$ cat src/rtl/fsm_semaforo_temporizado_pkg.sv
// Shared definitions for the timed traffic-light controller: state encoding
// and default phase durations.
package fsm_semaforo_temporizado_pkg;

   typedef enum logic [2:0] {
      S_GREEN     = 3'd0,
      S_YELLOW    = 3'd1,
      S_RED       = 3'd2,
      S_BLINK_ON  = 3'd3,
      S_BLINK_OFF = 3'd4
   } state_t;

   localparam int DEF_W         = 4;
   localparam int DEF_T_MIN_GRN = 8;
   localparam int DEF_T_YLW     = 3;
   localparam int DEF_T_RED     = 6;
   localparam int DEF_T_BLINK   = 2;

endpackage

$ cat src/rtl/semaforo_timer.sv
// Phase down-counter: loads (duration-1) on state entry, decrements to 0 and
// holds there; expired flags the terminal count.
module semaforo_timer #(
   parameter int             W       = 4,
   parameter logic [W-1:0]   RST_VAL = '0
) (
   input  logic         clk,
   input  logic         res,
   input  logic         load,
   input  logic [W-1:0] load_val,
   output logic         expired
);

   logic [W-1:0] cnt;

   always_ff @(posedge clk) begin
      if (!res)
         cnt <= RST_VAL;
      else if (load)
         cnt <= load_val;
      else if (cnt != '0)
         cnt <= cnt - 1'b1;
   end

   assign expired = (cnt == '0);

endmodule

$ cat src/rtl/fsm_semaforo_temporizado.sv
// Timed traffic-light controller with pedestrian latch and night blink mode.
//
// state       | meaning
// S_GREEN     | traffic go; held until min-green elapsed and a request exists
// S_YELLOW    | traffic clearing, T_YLW cycles
// S_RED       | traffic stop, pedestrians walk, T_RED cycles
// S_BLINK_ON  | night mode, yellow lit for T_BLINK cycles
// S_BLINK_OFF | night mode, all dark for T_BLINK cycles
module fsm_semaforo_temporizado
   import fsm_semaforo_temporizado_pkg::*;
#(
   parameter int W         = DEF_W,
   parameter int T_MIN_GRN = DEF_T_MIN_GRN,
   parameter int T_YLW     = DEF_T_YLW,
   parameter int T_RED     = DEF_T_RED,
   parameter int T_BLINK   = DEF_T_BLINK
) (
   input  logic clk,
   input  logic res,
   input  logic CAR,
   input  logic PED,
   input  logic NIGHT,
   output logic GRN,
   output logic YLW,
   output logic RED,
   output logic WALK
);

   localparam int T_MAX = (2 ** W) - 1;

   if (T_MIN_GRN < 1 || T_MIN_GRN > T_MAX) begin : g_bad_grn
      $error("T_MIN_GRN out of range for timer width W");
   end
   if (T_YLW < 1 || T_YLW > T_MAX) begin : g_bad_ylw
      $error("T_YLW out of range for timer width W");
   end
   if (T_RED < 1 || T_RED > T_MAX) begin : g_bad_red
      $error("T_RED out of range for timer width W");
   end
   if (T_BLINK < 1 || T_BLINK > T_MAX) begin : g_bad_blink
      $error("T_BLINK out of range for timer width W");
   end

   localparam logic [W-1:0] LD_GRN   = W'(T_MIN_GRN - 1);
   localparam logic [W-1:0] LD_YLW   = W'(T_YLW - 1);
   localparam logic [W-1:0] LD_RED   = W'(T_RED - 1);
   localparam logic [W-1:0] LD_BLINK = W'(T_BLINK - 1);

   state_t       state, state_n;
   logic         ped_lat;
   logic         expired;
   logic         load;
   logic [W-1:0] load_val;

   semaforo_timer #(
      .W       (W),
      .RST_VAL (LD_GRN)
   ) u_timer (
      .clk      (clk),
      .res      (res),
      .load     (load),
      .load_val (load_val),
      .expired  (expired)
   );

   always_ff @(posedge clk) begin
      if (!res)
         state <= S_GREEN;
      else
         state <= state_n;
   end

   // Entering red serves the pending pedestrian request, so clearing wins
   // over a press arriving on that same edge.
   always_ff @(posedge clk) begin
      if (!res)
         ped_lat <= 1'b0;
      else if (state_n == S_RED && state != S_RED)
         ped_lat <= 1'b0;
      else if (PED && state != S_RED)
         ped_lat <= 1'b1;
   end

   always_comb begin
      state_n = state;
      case (state)
         S_GREEN:     if (expired && (CAR || ped_lat || NIGHT)) state_n = S_YELLOW;
         S_YELLOW:    if (expired) state_n = S_RED;
         S_RED:       if (expired) state_n = NIGHT ? S_BLINK_ON : S_GREEN;
         S_BLINK_ON:  if (!NIGHT) state_n = S_RED;
                      else if (expired) state_n = S_BLINK_OFF;
         S_BLINK_OFF: if (!NIGHT) state_n = S_RED;
                      else if (expired) state_n = S_BLINK_ON;
         default:     state_n = S_GREEN;
      endcase
   end

   always_comb begin
      load     = (state_n != state);
      load_val = LD_GRN;
      case (state_n)
         S_GREEN:     load_val = LD_GRN;
         S_YELLOW:    load_val = LD_YLW;
         S_RED:       load_val = LD_RED;
         S_BLINK_ON,
         S_BLINK_OFF: load_val = LD_BLINK;
         default:     load_val = LD_GRN;
      endcase
   end

   always_comb begin
      GRN  = 1'b0;
      YLW  = 1'b0;
      RED  = 1'b0;
      WALK = 1'b0;
      case (state)
         S_GREEN:    GRN = 1'b1;
         S_YELLOW:   YLW = 1'b1;
         S_RED:      begin
            RED  = 1'b1;
            WALK = 1'b1;
         end
         S_BLINK_ON: YLW = 1'b1;
         default:    ;
      endcase
   end

endmodule

$ cat config.mk
export PLATFORM = asap7
export DESIGN_NAME = fsm_semaforo_temporizado
export DESIGN_NICKNAME = d
export VERILOG_FILES = /design/src/rtl/fsm_semaforo_temporizado_pkg.sv /design/src/rtl/semaforo_timer.sv /design/src/rtl/fsm_semaforo_temporizado.sv
export SDC_FILE = /design/constraint.sdc
export NUM_CORES = 1
export LEC_CHECK = 0
export ABC_AREA = 0
export BUFFER_PORTS_ARGS = -buffer_cell BUFx2_ASAP7_75t_R
export CORE_MARGIN = 1
export CORE_UTILIZATION = 25
export CORNER = WC
export CTS_BUF_LIST = BUFx4_ASAP7_75t_R BUFx8_ASAP7_75t_R
export CTS_CLUSTER_SIZE = 20
export DETAILED_ROUTE_END_ITERATION = 12
export PLACE_DENSITY = 0.54
export SLEW_MARGIN = 20
export SYNTH_ARGS = -nofsm -noshare
export SYNTH_HDL_FRONTEND = slang
export SYNTH_SLANG_ARGS = --single-unit
$ cat constraint.sdc
# times in ps, capacitances in fF
create_clock -name clk -period 710 [get_ports clk]
set_input_delay 71 -clock clk [delete_from_list [all_inputs] [get_ports clk]]
set_output_delay 71 -clock clk [all_outputs]
set_load 10 [all_outputs]
# Yosys cells after proc, flatten, opt, wreduce, memory -nomap -nowiden
# Index checks and enable logic that the tools add are counted.
dict set report classes {
  add_sub_neg 1
  eq_ne 10
  n_mux 15
  n_bitwise 1
  reduce_logical 12
}
# operator count
set op_table {}
lappend op_table {{$mux W3} 7}
lappend op_table {{$pmux W3 S5} 1}
lappend op_table {{$eq A3 B2 Y1 const B} 4}
lappend op_table {{$pmux W3 S3} 1}
lappend op_table {{$mux W4} 2}
lappend op_table {{$eq A3 B1 Y1 const B} 2}
lappend op_table {{$eq A3 B3 Y1 const B} 2}
lappend op_table {{$reduce_or A2 Y1} 3}
lappend op_table {{$logic_not A4 Y1} 1}
lappend op_table {{$reduce_bool A4 Y1} 1}
lappend op_table {{$sub A4 B1 Y4 const B} 1}
lappend op_table {{$logic_and A1 B1 Y1} 3}
lappend op_table {{$logic_not A3 Y1} 1}
lappend op_table {{$mux W1} 3}
lappend op_table {{$ne A3 B2 Y1 const B} 1}
lappend op_table {{$ne A3 B3 Y1} 1}
lappend op_table {{$logic_or A1 B1 Y1} 2}
lappend op_table {{$mux W2} 1}
lappend op_table {{$reduce_bool A2 Y1} 1}
lappend op_table {{$not A1 Y1} 1}
dict set report word_totals {
  regBits 8
  inputBits 5
  wordCells 42
}

# Depth between registers and ports, before layout
# Gate-level depths: netlist of run 1.
dict set report depth {
  depth_word 9
  ltp_mapped 6
  ltp_nobuf 4
}

# Hierarchy
# From an unflattened synthesis of run 1, not the netlist that was laid out.
dict set report hier_totals {
  hier_cells 75
  area_unflattened_um2 9.667
}
# module instances cells_each area_per_inst_um2 seq_area_each_um2
set by_module_without_submodules {}
lappend by_module_without_submodules {fsm_semaforo_temporizado 1 57 6.838 1.166}
lappend by_module_without_submodules {semaforo_timer 1 18 2.829 1.166}

# Worst setup path after synthesis of run 1
# No wires, ideal clock.
dict set report synth_timing {
  path_type {register -> output}
  startpoint {register state[1]}
  endpoint {output WALK}
  t_arrival_ps 335.0
  path_slack_ps 304.0
  path_stages_with_launch 6
  path_buffers 3
  cell_sequence {DFFHQNx1 BUFx6f INVx1 AND3x1 BUFx2 BUFx2}
}
dict set report synth_via {
  elab_chain_cells 2
}
# element line
set synth_rtl {}
lappend synth_rtl {{from (decl)} fsm_semaforo_temporizado.sv:49} ;# state_t state, state_n;
lappend synth_rtl {{from (signal assigned)} fsm_semaforo_temporizado.sv:70} ;# state <= state_n;
lappend synth_rtl {{$eq A3 B2 Y1} -}
lappend synth_rtl {{$mux W1} -}
lappend synth_rtl {{to (decl)} fsm_semaforo_temporizado.sv:26} ;# output logic WALK
# Every way passes these cells.

# Worst setup path in the final report of run 1
dict set report layout_timing {
  startpoint {register state[1]}
  endpoint {output WALK}
}
dict set report layout_via {
  elab_chain_cells 2
}
# element line
set layout_rtl {}
lappend layout_rtl {{$eq A3 B2 Y1} fsm_semaforo_temporizado.sv:116} ;# case (state)
lappend layout_rtl {{$mux W1} fsm_semaforo_temporizado.sv:116}
# Every way passes these cells.

==> flow_metrics.py, run 1 <==
metrics = {
    "power": {
        "ir_worst_vdd_v": 0.0005845,
        "p_per_area_nw_per_um2": 2350,
        "power_leakage_nw": 130.3,
        "p_total_mw": 0.02519,
    },
    "timing": {
        "fin_skew_ps": 2.825,
        "worstMarginPinSlew_ps": 159.3,
        "fmax_ghz": 2.163,
        "slew_viol_final": 0,
        "rsz0062_at_grt": "no",
        "finalSetupViolCount": 0,
        "hold_viol_final": 0,
        "period_share_pct": 65.10,
        "finalSetupTns_ps": 0,
        "fin_crit_ps": 462.2,
        "relSlewSlack_pct": 50.23,
    },
    "finish": {
        "final_nets": 89,
        "final_layout_size_suffix_gt1_share_pct": 36.59,
        "area_growth_syn_to_layout_pct": 16.48,
        "n_antenna_cell": 0,
    },
    "synth": {
        "avgSynthCellArea_um2": 0.1179,
        "synthesis.area_um2": 9.200,
        "netlist_instances": 78,
        "syn_nets": 83,
        "yosysWarnings": 1,
        "ys_dominant_reg_cell": "DFFHQNx1",
        "synthTopCellsByArea": "DFFHQNx1 (25%), AND3x1 (7.6%), OA21x2 (5.5%)",
        "synth_top_area_share_pct": 25.36,
        "yosys.area.top_type": "DFFHQNx1",
        "yosysSeqAreaShare_pct": 25.36,
        "synth.most_common_cell": "INVx1",
        "ys_types": 28,
        "synth-seq-cells": 8,
        "ys_async_sr_fraction_pct": 0,
        "synth_common_cells": "INVx1 (9), AND3x1 (8), DFFHQNx1 (8)",
    },
    "worst_hold_path": {
        "hold_path.class": "in2reg",
        "holdPathStages": 2,
        "holdPathEnd": "state[2]$_SDFF_PN0_",
        "hp-start": "res",
    },
    "routing": {
        "drt_iter0_drc": 15,
        "antenna_left": 0,
        "num_vias": 698,
        "wirelength_um": 170,
        "drcViolationCount": 0,
        "viasPerCell": 5.540,
        "drtPass1Iterations": 2,
        "wl_per_cell_um": 1.349,
    },
    "clock_tree": {
        "cts_tree": "done",
        "clock_path_buffers": 2,
        "cts_setup_buffers": 0,
        "ctsResizeCount": 0,
        "clk_pin_slew_ps": 21,
        "clk_latency_ps": 66,
        "htree_levels": 1,
        "ctsHoldBuffers": 0,
        "cts_root_buf": "BUFx4",
        "numCtsBuffers": 3,
        "clkSinkCount": 8,
    },
    "flow_run": {
        "cap_viol_max_count": 0,
    },
    "critical_path": {
        "r2r-start": "state[2]$_SDFF_PN0_",
        "crit_type": "reg2out",
        "critPathMaxFanout": 9,
        "required_ps": 639,
        "end_kind": "output port",
        "rr_worst_depth": 4,
        "start_kind": "register",
        "worstPathCellList": "INVx1 -> AND3x1 -> BUFx2",
        "reg2reg_to": "u_timer.cnt[0]$_SDFFE_PN1P_",
        "worstPathArrival_ps": 391,
        "max_stage_delay_ps": 120,
        "critPathSlowestCell": "DFFHQNx1",
        "r2r_slack_ps": 327,
        "cpLargestDelayFamily": "buffers and inverters",
        "cp_num_buf_inv": 2,
    },
    "die": {
        "die_area_um2": 65.06,
        "core-area_um2": 35.60,
        "die_h_um": 8.066,
        "die_w_um": 8.066,
        "num_io_pins": 9,
        "fp-row-count": 22,
        "start_util_pct": 25.84,
    },
    "global_route": {
        "grt_max_degree": 15,
        "grt_pass1_wl_um": 286,
        "track_usage_pct": 3.375,
        "grt_pass1_vias": 660,
        "overflow": 0,
    },
    "placed_design": {
        "dp_hpwl_um": 128.6,
        "gp_congestion": 0.5111,
        "port-buffer-count": 8,
    },
    "outcome": {
        "status": "complete, no violations",
    },
}
==> stage by stage <==
stage          util, %  worst slack (ps)  hold WS (ps)  area [um^2]  std cells
6_report         30.10             247.8         39.09        10.72        126
5_1_grt          30.10             238.1         39.47        10.72        126
4_1_cts          30.10             250.9         39.95        10.72        126
3_3_place_gp     29.24             324.3         104.5        10.41        123
3_5_place_dp     29.24             326.8         104.4        10.41        123
2_1_floorplan        -             304.0         74.29        9.200         78
==> layout by cell type, fill, tap and decap left out, types with 2 or more instances in the layout <==
| cell type | synthesis | final |
|---|---|---|
| AND5x1 | 3 | 3 |
| AO21x1 | 3 | 3 |
| OA21x2 | 5 | 5 |
| AND4x1 | 2 | 2 |
| BUFx4 | 0 | 3 |
| AOI21x1 | 4 | 4 |
| NOR2x1 | 5 | 5 |
| AND2x2 | 2 | 2 |
| OA211x2 | 4 | 4 |
| BUFx2 | 5 | 8 |
| DFFHQNx1 | 8 | 8 |
| OR2x2 | 2 | 2 |
| INVx1 | 9 | 9 |
| AND3x1 | 8 | 8 |
| NAND2x1 | 3 | 3 |
==> state kept, by name (all words and copies together), names as in the netlist <==
name,cells
u_timer.cnt,4
ped_lat,1
state,3
==> final cells by class <==
cell class / instances / area, um^2
fill: 180 / 24.89
multi-input combinational: 54 / 5.817
sequential: 8 / 2.333
tap: 44 / 1.283
timing repair buffer: 8 / 0.5832
inverter: 9 / 0.3937
clock buffer: 3 / 0.3062
==> worst max-delay path by stage <==
stage / startpoint / to / slack [ps] / cells after the start
after floorplan: state[1]$_SDFF_PN0_ / WALK / 304 / 5
after global placement: state[2]$_SDFF_PN0_ / u_timer.cnt[0]$_SDFFE_PN1P_ / 324 / 4
after detailed placement: state[1]$_SDFF_PN0_ / WALK / 327 / 3
after CTS: state[1]$_SDFF_PN0_ / WALK / 251 / 3
after global routing: state[1]$_SDFF_PN0_ / RED / 238 / 3
final: state[1]$_SDFF_PN0_ / WALK / 248 / 3
==> report_power, final <==
part           switching [mW]  internal [mW]
Clock                 0.00361        0.00591
Sequential           0.000812         0.0111
Combinational         0.00157        0.00201
==> routing by layer <==
metal / routed length (um) / vias up / track usage (%)
M7: 0 / - / 0
M6: 0 / 0 / 0
M5: 1 / 0 / 0.3305
M4: 15 / 3 / 2.140
M3: 80 / 31 / 6.557
M2: 71 / 374 / 7.405
M1: - / 290 / -
==> cells by family after synthesis <==
logic type      Yosys count  synth area share, %
xor+xnor                  1                1.743
compound gates           23                30.43
fa+ha+maj                 1                1.426
flops                     8                25.36
buf+inv                  16                11.41
simple gates             29                29.64
Power figures use the tool's default switching activity.
==> inputs of run 2 (changes only) <==
==> constraint.sdc (replaced) <==
# times in ps, capacitances in fF
create_clock -name clk -period 430 [get_ports clk]
set_input_delay 43 -clock clk [delete_from_list [all_inputs] [get_ports clk]]
set_output_delay 43 -clock clk [all_outputs]
set_load 10 [all_outputs]
==> run 2 against run 1 <==
Effect of this change:
- hold slack worse by 30 ps
- count of clock-buffer cells in the layout stayed put
- total power is 66% higher
- global-route usage up 0.23 points
- register-to-register slack worse by 260 ps
- final cell count rose by 1.6%
- via count rose by 6.6%
- critical path type unchanged
- largest power group unchanged
==> flow_metrics.py, run 2 (synthesized netlist as in run 1, its figures left out) <==
metrics = {
    "placed_design": {
        "gp_congestion": 0.4926,
        "port-buffer-count": 8,
        "preCtsSetupSlack_ps": 65.47,
        "placed_area_um2": 10.56,
        "dp_hpwl_um": 137.5,
        "dp_cells": 125,
    },
    "critical_path": {
        "required_ps": 387,
        "worstPathArrival_ps": 372,
        "start_kind": "register",
        "rr_worst_depth": 4,
        "end_kind": "output port",
        "crit_type": "reg2out",
        "critPathMaxFanout": 8,
    },
    "global_route": {
        "track_usage_pct": 3.605,
        "grt_pass1_wl_um": 306,
        "overflow": 0,
        "grt_pass1_vias": 712,
        "grt_max_degree": 12,
    },
    "clock_tree": {
        "htree_levels": 1,
        "ctsHoldBuffers": 0,
        "cts_setup_buffers": 0,
        "clkSinkCount": 8,
        "clock_path_buffers": 2,
        "cts_tree": "done",
        "clk_latency_ps": 66,
        "ctsResizeCount": 0,
        "clk_pin_slew_ps": 20,
        "cts_root_buf": "BUFx4",
        "numCtsBuffers": 3,
    },
    "finish": {
        "design_area_um2": 10.86,
        "final_nets": 91,
        "reg.largest.list": "u_timer.cnt (4), state (3), ped_lat (1)",
        "layout_commonest_cell": "BUFx2",
        "stdcell_count": 128,
        "area_growth_syn_to_layout_pct": 18.07,
        "final_layout_size_suffix_gt1_share_pct": 38.10,
        "final_cell_mix": "BUFx2 (10), INVx1 (9), AND3x1 (8), DFFHQNx1 (8)",
        "largest_reg_flops": 4,
        "regMostFlops": "u_timer.cnt",
        "n_antenna_cell": 0,
        "fillCellCount": 182,
    },
    "routing": {
        "wl_per_cell_um": 1.375,
        "num_vias": 744,
        "wirelength_um": 176,
        "drtPass1Iterations": 4,
        "antenna_left": 0,
        "drcViolationCount": 0,
        "drt_iter0_drc": 17,
        "viasPerCell": 5.813,
    },
    "die": {
        "start_util_pct": 25.84,
        "die_area_um2": 65.06,
        "fp-row-count": 22,
        "num_io_pins": 9,
        "die_h_um": 8.066,
        "die_w_um": 8.066,
        "core-area_um2": 35.60,
    },
    "outcome": {
        "status": "complete, no violations",
    },
    "timing": {
        "finalSetupViolCount": 0,
        "rsz0062_at_grt": "no",
        "fin_ws_ps": 14.78,
        "worstMarginPinSlew_ps": 113.5,
        "slew_viol_final": 0,
        "finalSetupTns_ps": 0,
        "relSlewSlack_pct": 64.54,
        "fin_crit_ps": 415.2,
        "period_share_pct": 96.56,
        "fin_skew_ps": 1.573,
        "hold_viol_final": 0,
        "fmax_ghz": 2.408,
    },
    "worst_hold_path": {
        "hold_path.class": "in2reg",
        "holdPathStages": 2,
    },
    "power": {
        "ir_worst_vdd_v": 0.0007821,
        "power_leakage_nw": 133.4,
        "p_per_area_nw_per_um2": 3839,
    },
    "flow_run": {
        "cap_viol_max_count": 0,
    },
}
[run 2: through the flow]
stage	hold slack (ps)	power, mW	util (%)
finish	9.172	0.04170	30.51
global route	10.11	0.04287	30.51
CTS	9.724	0.04191	30.51
detailed placement	82.31	0.02632	29.65
global placement	82.31	0.02630	29.65
floorplan	46.29	0.02525	-
[run 2: cell type report]
cell class,count,area [um^2],area share [%]
tap,44,1.283,11.81
inverter,9,0.3937,3.624
multi-input combinational,54,5.817,53.56
clock buffer,3,0.3062,2.819
timing repair buffer,10,0.7290,6.711
sequential,8,2.333,21.48
[run 2: worst paths after layout]
check | start | endpoint | slack [ps]
min reg2reg | ped_lat$_SDFFE_PP0P_ | ped_lat$_SDFFE_PP0P_ | 103
max | state[1]$_SDFF_PN0_ | WALK | 15
max reg2reg | u_timer.cnt[0]$_SDFFE_PN1P_ | u_timer.cnt[0]$_SDFFE_PN1P_ | 71
min | res | ped_lat$_SDFFE_PP0P_ | 9
[run 2: where the power goes]
group,internal (mW),switching [mW],leakage (nW)
Clock,0.00976,0.00619,4.95
Combinational,0.00332,0.00266,106
Sequential,0.0184,0.00125,22.9
[run 2: critical path: stages, from the launching register on]
cell and delay, ps:
DFFHQNx1 105, INVx1 70, AND3x1 63, BUFx2 67
[run 2: layer usage]
metal | global-route usage (%) | up-vias | wire length (um)
M4 | 1.888 | 6 | 13
M6 | 0 | 0 | 0
M5 | 1.058 | 0 | 4
M2 | 7.887 | 408 | 74
M1 | - | 294 | -
M7 | 0 | - | 0
M3 | 6.799 | 36 | 84
==> inputs of run 3 (changes only) <==
==> constraint.sdc (replaced) <==
# times in ps, capacitances in fF
create_clock -name clk -period 516 [get_ports clk]
set_input_delay 51.6 -clock clk [delete_from_list [all_inputs] [get_ports clk]]
set_output_delay 51.6 -clock clk [all_outputs]
set_load 10 [all_outputs]
==> run 3 against run 2 <==
Effect of this change:
- utilization fell by 0.41 points
- largest cell class unchanged
- clock power decreased by 19%
- global-route usage down 0.20 points
- sequential power is 17% lower
- hold slack better by 10 ps
- total power down 18%
==> flow_metrics.py, run 3 (synthesized netlist as in run 1, its figures left out) <==
metrics = {
    "outcome": {
        "status": "complete, no violations",
    },
    "critical_path": {
        "required_ps": 464,
        "critPathMaxFanout": 9,
        "startpoint": "state[1]$_SDFF_PN0_",
        "max_stage_delay_ps": 121,
        "r2r-start": "state[2]$_SDFF_PN0_",
        "critPathSlowestCell": "DFFHQNx1",
        "start_kind": "register",
        "end_kind": "output port",
        "reg2reg_to": "u_timer.cnt[1]$_SDFFE_PN1P_",
        "path_depth": 3,
        "endpoint": "RED",
        "worstPathCellList": "INVx1 -> AND3x1 -> BUFx2",
        "worstPathArrival_ps": 395,
        "crit_type": "reg2out",
        "r2r_slack_ps": 132,
        "cpLargestDelayFamily": "buffers and inverters",
        "rr_worst_depth": 4,
        "cp_num_buf_inv": 2,
    },
    "routing": {
        "drtPass1Iterations": 2,
        "route.top_layer_used": "M5",
        "num_vias": 704,
        "antenna_left": 0,
        "drt_iter0_drc": 19,
        "wl_m3_um": 78,
        "drcViolationCount": 0,
        "wl_m4_um": 14,
        "wl_per_cell_um": 1.325,
        "wirelength_um": 167,
        "viasPerCell": 5.587,
        "wl_m2_um": 69,
    },
    "timing": {
        "hold_viol_final": 0,
        "relSlewSlack_pct": 48.43,
        "slew_viol_final": 0,
        "period_share_pct": 86.51,
        "finalSetupViolCount": 0,
        "fin_skew_ps": 1.937,
        "worstMarginPinSlew_ps": 165.0,
        "fin_ws_ps": 69.60,
        "fin_crit_ps": 446.4,
        "fmax_ghz": 2.240,
        "finalSetupTns_ps": 0,
        "rsz0062_at_grt": "no",
    },
    "clock_tree": {
        "clock_path_buffers": 2,
        "clk_pin_slew_ps": 20,
        "htree_levels": 1,
        "ctsResizeCount": 0,
        "cts_setup_buffers": 0,
        "numCtsBuffers": 3,
        "cts_root_buf": "BUFx4",
        "clkSinkCount": 8,
        "ctsHoldBuffers": 0,
        "clk_latency_ps": 66,
        "cts_tree": "done",
    },
    "power": {
        "ir_worst_vdd_v": 0.0009554,
        "intPower_mw": 0.02623,
        "pwr-share-comb_pct": 14.6,
        "seq_power_share_pct": 47.8,
        "p_sw_share_pct": 23.29,
        "power_leakage_nw": 130.3,
        "switching_power_mw": 0.008005,
        "p_per_area_nw_per_um2": 3207,
        "clkPwrFrac_pct": 37.6,
    },
    "placed_design": {
        "preCtsSetupSlack_ps": 134.5,
        "port-buffer-count": 8,
        "dp_hpwl_um": 129.9,
        "placed_area_um2": 10.41,
        "gp_congestion": 0.4930,
    },
    "finish": {
        "final_nets": 89,
        "reg.largest.list": "u_timer.cnt (4), state (3), ped_lat (1)",
        "final_cell_mix": "INVx1 (9), AND3x1 (8), BUFx2 (8), DFFHQNx1 (8)",
        "fillCellCount": 182,
        "layout_commonest_cell": "INVx1",
        "regMostFlops": "u_timer.cnt",
        "n_antenna_cell": 0,
        "final_layout_size_suffix_gt1_share_pct": 36.59,
        "design_area_um2": 10.72,
        "largest_reg_flops": 4,
        "area_growth_syn_to_layout_pct": 16.48,
    },
    "worst_hold_path": {
        "hold_path.class": "in2reg",
        "hp-start": "res",
    },
    "flow_run": {
        "cap_viol_max_count": 0,
    },
    "die": {
        "num_io_pins": 9,
        "die_area_um2": 65.06,
        "die_w_um": 8.066,
        "core-area_um2": 35.60,
        "die_h_um": 8.066,
        "fp-row-count": 22,
        "start_util_pct": 25.84,
    },
    "global_route": {
        "grt_max_degree": 15,
        "grt_pass1_wl_um": 283,
        "overflow": 0,
        "track_usage_pct": 3.407,
        "grt_pass1_vias": 645,
    },
}
run 3: worst reg2reg max path: stages, from the launching register on:
cell	delay (ps)
DFFHQNx1	138
INVx1	69
OAI22x1	46
OA211x2	58
OR4x2	68
run 3: how the worst min path moves through the flow:
| stage | to | slack [ps] | depth (start not counted) |
|---|---|---|---|
| floorplan | ped_lat$_SDFFE_PP0P_ | 55 | 1 |
| global placement | state[2]$_SDFF_PN0_ | 93 | 2 |
| detailed placement | state[2]$_SDFF_PN0_ | 93 | 2 |
| CTS | ped_lat$_SDFFE_PP0P_ | 21 | 2 |
| global route | ped_lat$_SDFFE_PP0P_ | 22 | 2 |
| finish | ped_lat$_SDFFE_PP0P_ | 20 | 2 |
run 3: power by group through the flow:
stage	clock, mW	sequential (mW)	combinational [mW]
3_5_place_dp	0	0.0169	0.00504
6_report	0.0129	0.0164	0.00502
5_1_grt	0.0136	0.0165	0.00531
2_1_floorplan	0	0.0167	0.00436
4_1_cts	0.0131	0.0164	0.00506
3_3_place_gp	0	0.0168	0.00509
run 3: layout make-up:
type / count / area (um^2) / share of cell area (%)
clock buffer: 3 / 0.3062 / 2.857
multi-input combinational: 54 / 5.817 / 54.29
tap: 44 / 1.283 / 11.97
inverter: 9 / 0.3937 / 3.673
timing repair buffer: 8 / 0.5832 / 5.442
sequential: 8 / 2.333 / 21.77
run 3: stage by stage:
step | hold slack (ps) | util, % | total power [mW] | cells
after floorplan | 54.89 | - | 0.02106 | 78
after global placement | 92.92 | 29.24 | 0.02192 | 123
after detailed placement | 92.94 | 29.24 | 0.02191 | 123
after CTS | 20.79 | 30.10 | 0.03462 | 126
after global routing | 21.65 | 30.10 | 0.03543 | 126
final | 19.55 | 30.10 | 0.03437 | 126
run 3: per-layer routing:
metal | vias to the layer above | track usage, %
M1 | 290 | -
M2 | 382 | 7.571
M3 | 26 | 6.265
M4 | 6 | 1.636
M5 | 0 | 1.256
M6 | 0 | 0
M7 | - | 0
